===== src/rtl/dreg_bank.sv =====
// Bank of CHANNELS independent WIDTH-bit D registers, each loaded through a debounced enable.
// Optional macro DREG_BANK_CHANGE_EN builds a per-channel "value changed" strobe; otherwise change is 0.
module dreg_bank #(
    parameter int WIDTH    = 8,
    parameter int CHANNELS = 4,
    parameter int MODE     = 0,
    parameter int FILTER   = 2
) (
    input  logic                         clk,
    input  logic                         rst_n,
    input  logic [CHANNELS-1:0]          En,
    input  logic [CHANNELS*WIDTH-1:0]    D,
    output logic [CHANNELS*WIDTH-1:0]    Q,
    output logic [CHANNELS*WIDTH-1:0]    not_Q,
    output logic [CHANNELS-1:0]          loaded,
    output logic [CHANNELS-1:0]          change
);

    localparam int CW = (FILTER < 1) ? 1 : $clog2(FILTER + 1);
    localparam logic [CW-1:0] CNT_MAX = CW'(FILTER);

    genvar gi;
    generate
        for (gi = 0; gi < CHANNELS; gi++) begin : g_ch
            logic             en_q_reg;
            logic             en_q_next;
            logic             en_q_d_reg;
            logic [CW-1:0]    cnt_reg;
            logic [CW-1:0]    cnt_next;
            logic [WIDTH-1:0] q_reg;
            logic [WIDTH-1:0] d_ch;
            logic             loaded_reg;
            logic             load;

            assign d_ch = D[gi*WIDTH +: WIDTH];

            // A raw enable change is accepted only after FILTER+1 consecutive samples
            always_comb begin
                en_q_next = en_q_reg;
                cnt_next  = '0;
                if (En[gi] != en_q_reg) begin
                    if (cnt_reg == CNT_MAX) begin
                        en_q_next = En[gi];
                        cnt_next  = '0;
                    end else begin
                        cnt_next = cnt_reg + CW'(1);
                    end
                end
            end

            // Edge mode loads only on the first cycle the qualified enable is seen high
            assign load = en_q_reg & ((MODE == 0) | ~en_q_d_reg);

            always_ff @(posedge clk or negedge rst_n) begin
                if (!rst_n) begin
                    en_q_reg   <= 1'b0;
                    en_q_d_reg <= 1'b0;
                    cnt_reg    <= '0;
                    q_reg      <= '0;
                    loaded_reg <= 1'b0;
                end else begin
                    en_q_reg   <= en_q_next;
                    en_q_d_reg <= en_q_reg;
                    cnt_reg    <= cnt_next;
                    if (load) begin
                        q_reg      <= d_ch;
                        loaded_reg <= 1'b1;
                    end
                end
            end

`ifdef DREG_BANK_CHANGE_EN
            logic change_reg;

            always_ff @(posedge clk or negedge rst_n) begin
                if (!rst_n) begin
                    change_reg <= 1'b0;
                end else begin
                    change_reg <= load && (d_ch != q_reg);
                end
            end

            assign change[gi] = change_reg;
`else
            assign change[gi] = 1'b0;
`endif

            assign Q[gi*WIDTH +: WIDTH]     = q_reg;
            assign not_Q[gi*WIDTH +: WIDTH] = ~q_reg;
            assign loaded[gi]               = loaded_reg;
        end
    endgenerate

endmodule


===== config.mk =====
export PLATFORM = asap7
export DESIGN_NAME = dreg_bank
export DESIGN_NICKNAME = d
export VERILOG_FILES = /design/src/rtl/dreg_bank.sv
export SDC_FILE = /design/constraint.sdc
export NUM_CORES = 1
export LEC_CHECK = 0
export BUFFER_PORTS_ARGS = -buffer_cell BUFx2_ASAP7_75t_R
export CORE_MARGIN = 2
export CORE_UTILIZATION = 40
export CORNER = WC
export CTS_BUF_LIST = BUFx8_ASAP7_75t_R
export DETAILED_ROUTE_END_ITERATION = 10
export HOLD_SLACK_MARGIN = 2.0
export PLACE_DENSITY = 0.8
export SLEW_MARGIN = 0
export SYNTH_ARGS = -nofsm -noshare
export SYNTH_HDL_FRONTEND = slang
export SYNTH_SLANG_ARGS = --single-unit

===== constraint.sdc =====
# times in ps, capacitances in fF
create_clock -name clk -period 380 [get_ports clk]
set_input_delay 38 -clock clk [delete_from_list [all_inputs] [get_ports clk]]
set_output_delay 38 -clock clk [all_outputs]
set_load 10 [all_outputs]

Word level (Yosys, flattened, before mapping)
Cells that the tools add are included.
{"block": "op_classes", "n_reduce_logical": 4, "n_bitwise": 4, "n_eq_ne": 8, "n_mux": 8, "addsub": 4}
{"op": "inverter 8 bit", "count": 4}
{"op": "two-way mux 2 bit", "count": 8}
{"op": "adder 2 x 1 -> 2 bit (second input constant)", "count": 4}
{"op": "== test 2 bit (second input constant)", "count": 4}
{"op": "AND reduction 2 bit", "count": 4}
{"op": "inequality test 1 bit", "count": 4}
{"block": "word_totals", "out_inout_bits": 72, "ff_bits": 48, "wordCells": 44, "input_bits": 38}

Longest topological paths before layout
Gate-level depths: netlist of the first run.
{"block": "logic_depth", "word_depth": 3, "mapped_depth": 3}

Least setup slack after synthesis of the first run
OpenSTA, ideal clock, no wires.
{"block": "synth_path", "path_type": "reg-to-reg", "from": "register g_ch[0].q_reg[6] (netlist name)", "to": "register g_ch[0].q_reg[6]", "arrival_time_ps": 344.7, "t_required_ps": 345.8, "period_less_slack_ps": 378.9, "slack_ps": 1.1, "stages_incl_launch_ff": 4, "setup_time_ps": 34.2, "cell_sequence": "DFFASRHQNx1 INVx1 AND2x2 AO21x2"}
{"element": "to (signal assigned)", "line_no": "66", "text": "q_reg <= d_ch;"}
{"element": "to (decl)", "line_no": "30", "text": "logic [WIDTH-1:0] q_reg;"}

Worst setup path in the final report of the first run
{"block": "layout_path", "from": "register g_ch[3].q_reg[1]", "to": "output Q[25]"}
{"element": "from (decl)", "line_no": "30"}
{"element": "from (signal assigned)", "line_no": "66"}
{"element": "to (decl)", "line_no": "13", "text": "output logic [CHANNELS*WIDTH-1:0] Q,"}
No word-level cell between the ends.

==> impl_metrics.csv, run 1 <==
group,metric,value,unit
setup_path,arrival,258,ps
routing,num_vias,2325,
clock_tree,cts_hold_buf,12,
timing,layout_setup_ws,84.2,ps
placed_design,portBuffers,105,
power,p_leak,418,nW
synthesis,netlist_area,30.6,µm²
global_route,grt_pass1_wl,1.15,mm
setup_path,r2r_slack,92,ps
clock_tree,cts_tree,"built",
floorplanning,ios,110,
cells_and_area,largest_register_ffs,32,
cells_and_area,area_growth,44.5,%
cells_and_area,layout_commonest_cell,"BUFx2",
setup_path,r2r_cells,2,
timing,tightest_slew,165,ps
setup_path,required,342,ps
timing,tns,0,ps
placed_design,gp_congestion,0.562,
synthesis,synth_area_per_cell,0.155,µm²
floorplanning,die-area,163,µm²
clock_tree,clock_sinks,48,
routing,wire_per_inst,1.69,µm
synthesis,yosysSeqAreaShare,59.4,%
synthesis,synth_largest_area_cell,"DFFASRHQNx1",
clock_tree,cts_setup_buffers,0,
synthesis,synthTopCellsByArea,"DFFASRHQNx1 (59%), AO21x2 (11%), AND2x2 (10%)",
clock_tree,cts-root-buf,"BUFx8",
routing,drc,0,
routing,detail-route-antenna-nets,0,
placed_design,hpwl,617,µm
synthesis,synth_top_area_share,59.4,%
timing,rsz0062_at_grt,"false",
timing,fin_crit,296,ps
synthesis,synth_cells,198,
setup_path,crit_start,"g_ch[3].q_reg[1]",
outcome,status,"completed",
routing,drt_iter0_drc,77,
placed_design,placed_area,41.5,µm²
timing,slew_viol_final,0,
floorplanning,rows,31,
timing,fin_worst_skew,3.37,ps
synthesis,synth-seq-cells,48,
timing,max_slew_margin,48.6,%
routing,wl_m2,261,µm
worst_hold_path,whs_endpoint,"g_ch[2].q_reg[6]",
setup_path,regToRegEndpoint,"g_ch[1].q_reg[6]",
clock_tree,htree_levels,2,
setup_path,worstSetupPathType,"reg -> out",
clock_tree,cts_buffer_depth,2,
routing,first_pass_iters,3,
setup_path,crit_path_start_kind,"register",
floorplanning,start_util,42.1,%
global_route,grt_overflow_total,0,
cells_and_area,nets,414,
power,ir_worst_vdd,5.49,mV
cells_and_area,drive_gt1_share,62.3,%
placed_design,place_ws,88.2,ps
setup_path,path_cells,"INVx2, BUFx2",
synthesis,ys_types,14,
worst_hold_path,hold_depth,2,
clock_tree,worstSkewPairLatency,68,ps
setup_path,cp_slowest_cell,"DFFASRHQNx1",
routing,wl_m3,325,µm
floorplanning,die-width,12.8,µm
global_route,track_usage,5.44,%
timing,fmax,3.38,GHz
cells_and_area,fillers,389,
setup_path,r2r_start,"g_ch[1].en_q_reg",
worst_hold_path,min_from,"D[22]",
clock_tree,clk_transition_reported_paths,26,ps
timing,setup_viol,0,
timing,hold_viol,0,
cells_and_area,final_cell_mix,"BUFx2 (132), DFFASRHQNx1 (48), TIEHIx1 (48)",
clock_tree,cts_buffers,5,
cells_and_area,diodes,0,
global_route,grt_pass1_vias,2141,
synthesis,yosysWarnings,1,
job,cap_violations,0,
setup_path,cpPeakStageDelay,105,ps
power,p_per_area,20600,nW/µm²
global_route,grt_max_degree,26,
routing,routed_via_density,5.30,
floorplanning,dieHeight,12.8,µm
routing,routed_wirelength,744,µm
setup_path,cp_max_fo,2,
setup_path,crit_path_end_kind,"primary output",
clock_tree,cts_resized,0,
cells_and_area,final_area,44.3,µm²
floorplanning,core_area,72.8,µm²
timing,fin_crit_sh,77.8,%
routing,wl_m4,105,µm
timing,whs,2.49,ps
worst_hold_path,hold_class,"in -> reg",
==> worst max-delay path by stage <==
stage | slack (ps) | depth (start not counted) | endpoint
2_1_floorplan | 1 | 3 | g_ch[0].q_reg[6]
3_3_place_gp | 94 | 2 | g_ch[1].q_reg[0]
3_5_place_dp | 88 | 2 | g_ch[1].q_reg[3]
4_1_cts | 87 | 2 | Q[25]
5_1_grt | 76 | 2 | g_ch[1].q_reg[3]
6_report | 84 | 2 | Q[25]
==> power by group <==
group	switching [mW]	leakage, nW	internal [mW]	total [mW]
clock	0.0367	18.6	0.0369	0.0736
sequential	0.0473	116	0.195	0.243
combinational	0.421	283	0.172	0.593
total	0.505	418	0.405	0.910
==> cell families (layout without fill, tap and decap cells) <==
| kind of cell | Yosys count | after routing | synth area share, % |
|---|---|---|---|
| buffers and inverters | 56 | 185 | 11.2 |
| xor gates and xnor gates | 4 | 4 | 2.09 |
| other | 2 | 52 | 0.286 |
| and+or+nand+nor | 52 | 52 | 14.9 |
| AOI/OAI and AO/OA | 36 | 36 | 12.2 |
| DFF | 48 | 48 | 59.4 |
==> layer usage <==
layer	up-vias	share of wire (%)	global-route usage, %
M1	887	-	-
M2	1203	35	11.7
M3	180	44	10.1
M4	55	14	3.16
M5	0	6.9	1.86
M6	0	0	0
M7	-	0	0
==> Yosys cell counts (all sizes together) <==
| cell type | n |
|---|---|
| AND2 | 36 |
| OAI21 | 4 |
| OR3 | 4 |
| BUF | 12 |
| AO21 | 32 |
| TIEHI | 1 |
| DFFASRHQN | 48 |
| INV | 44 |
| NAND2 | 4 |
| TIELO | 1 |
| AND3 | 8 |
| XNOR2 | 4 |
==> critical path, delay by kind of cell, from the launching register on <==
family   cells  cell delay, ps
flops        1             105
buf+inv      2              83
==> layout make-up <==
type / instances / area [µm²] / area share [%]
well taps: 62 / 1.81 / 4.09
flip-flops and latches: 48 / 18.2 / 41.1
multi-input cells: 92 / 8.92 / 20.2
inverters: 44 / 2.26 / 5.11
repair buffers: 133 / 9.74 / 22.0
tie cells: 52 / 2.27 / 5.14
clock buffers: 5 / 0.875 / 1.98
clock inverters: 3 / 0.175 / 0.395
==> per-stage QoR <==
step                      util [%]  power [mW]  instances
after floorplan                  -       0.727        248
after global routing          60.8       0.939        439
after global placement        57.0       0.835        407
after detailed placement      57.0       0.841        407
after CTS                     59.6       0.915        427
final                         60.8       0.910        439
(Power assumes the default switching activity.)
==> run 2, diff against run 1 <==
- clock period: 380 -> 290 ps (I/O delays scaled with it)
==> impl_metrics.csv, run 2 (same netlist as run 1, synthesis figures left out) <==
group,metric,value,unit
clock_tree,htree_levels,2,
routing,drt_iter0_drc,71,
cells_and_area,final_cell_mix,"BUFx2 (134), DFFASRHQNx1 (48), TIEHIx1 (48)",
routing,num_vias,2367,
timing,fin_crit,284,ps
setup_path,endpoint,"Q[26]",
routing,routed_wirelength,785,µm
power,ir_worst_vdd,6.15,mV
clock_tree,clock_sinks,48,
floorplanning,die-width,12.8,µm
cells_and_area,nets,426,
routing,wire_per_inst,1.74,µm
timing,rsz0062_at_grt,"false",
routing,first_pass_iters,3,
global_route,grt_pass1_wl,1.22,mm
setup_path,r2r_start,"g_ch[1].en_q_reg",
setup_path,required,261,ps
routing,drc,0,
power,p_sw_share,54.9,%
timing,tns,0,ps
floorplanning,start_util,42.1,%
setup_path,crit_start,"g_ch[3].q_reg[2]",
floorplanning,dieHeight,12.8,µm
power,pwr-share-comb,65.0,%
timing,fmax,3.52,GHz
cells_and_area,largest_register_ffs,32,
setup_path,cp_max_fo,2,
global_route,grt_max_degree,49,
routing,detail-route-antenna-nets,0,
power,seqPwrFrac,26.5,%
timing,fin_worst_skew,3.35,ps
placed_design,place_ws,21.9,ps
clock_tree,cts-root-buf,"BUFx8",
clock_tree,clk_transition_reported_paths,26,ps
floorplanning,rows,31,
setup_path,arrival,255,ps
floorplanning,core_area,72.8,µm²
power,clkPwrFrac,8.4,%
clock_tree,cts_tree,"built",
worst_hold_path,hold_class,"in -> async",
clock_tree,cts_buffers,5,
setup_path,regToRegEndpoint,"g_ch[1].q_reg[4]",
clock_tree,worstSkewPairLatency,68,ps
timing,max_slew_margin,49.3,%
setup_path,r2r_cells,3,
placed_design,portBuffers,105,
timing,tightest_slew,162,ps
timing,slew_viol_final,0,
timing,whs,-4.17,ps
timing,setup_viol,0,
outcome,status,"complete, but fails checks",
floorplanning,die-area,163,µm²
power,p_int,0.560,mW
global_route,track_usage,5.82,%
setup_path,crit_path_end_kind,"primary output",
power,p_per_area,27000,nW/µm²
floorplanning,ios,110,
routing,routed_via_density,5.25,
job,cap_violations,0,
timing,fin_crit_sh,98.1,%
cells_and_area,diodes,0,
timing,hold_viol,7,
power,p_leak,455,nW
placed_design,hpwl,621,µm
power,p_switching,0.681,mW
clock_tree,cts_buffer_depth,2,
placed_design,gp_congestion,0.552,
global_route,grt_overflow_total,0,
cells_and_area,drive_gt1_share,66.1,%
cells_and_area,layout_commonest_cell,"BUFx2",
setup_path,crit_path_start_kind,"register",
cells_and_area,area_growth,50.1,%
outcome,violations,"negative hold slack",
setup_path,worstSetupPathType,"reg -> out",
timing,layout_setup_ws,5.60,ps
setup_path,r2r_slack,25,ps
global_route,grt_pass1_vias,2357,
[run 2: cell type report]
cell class | count | area [µm²]
clock buffer | 6 | 1.05
clock inverter | 2 | 0.117
fill | 395 | 26.8
inverter | 44 | 2.86
multi-input combinational | 92 | 8.92
sequential | 48 | 18.2
tap | 62 | 1.81
tie | 52 | 2.27
timing repair buffer | 145 | 10.8
[run 2: what timing repair did]
action | CTS | global route
hold buffers | 32 | 0
hold endpoints to repair | 32 | 0
setup buffers | 0 | 0
gates resized for setup | 0 | 10
setup endpoints to repair | 0 | 10
[run 2: metal layers]
metal	up-vias	wire length, µm	GRT usage (%)
M5	0	38	1.83
M1	911	-	-
M7	-	0	0
M6	0	0	0
M3	170	360	11.6
M2	1237	272	11.5
M4	49	113	3.62
[run 2: how the worst min path moves through the flow]
stage | start | endpoint | cells after the start
3_3_place_gp | D[26] | g_ch[3].q_reg[2] | 2
6_report | rst_n | g_ch[0].q_reg[6] | 2
3_5_place_dp | D[6] | g_ch[0].q_reg[6] | 2
5_1_grt | rst_n | g_ch[0].q_reg[0] | 2
4_1_cts | rst_n | g_ch[0].loaded_reg | 2
2_1_floorplan | rst_n | g_ch[0].cnt_reg[0] | 0
[run 2: power groups by stage]
stage	Clock, mW	Sequential, mW	Combinational (mW)
floorplan	0	0.530	0.449
global placement	0	0.330	0.795
detailed placement	0	0.331	0.800
CTS	0.106	0.330	0.807
global route	0.110	0.336	0.834
finish	0.105	0.330	0.807
[run 2: worst max-delay path, cell delays in order (launching register included)]
cell and delay (ps):
DFFASRHQNx1 108, INVx3 17, BUFx2 59
[run 2: per-stage QoR]
stage / hold slack [ps] / utilization (%) / cells / cell area (µm²) / power (mW)
global route: 6.29 / 63.2 / 451 / 46.0 / 1.28
finish: -4.17 / 63.2 / 451 / 46.0 / 1.24
global placement: 69.2 / 58.2 / 411 / 42.3 / 1.12
CTS: 4.79 / 63.0 / 451 / 45.8 / 1.24
detailed placement: 69.3 / 58.2 / 411 / 42.3 / 1.13
floorplan: 0.752 / - / 248 / 33.4 / 0.979
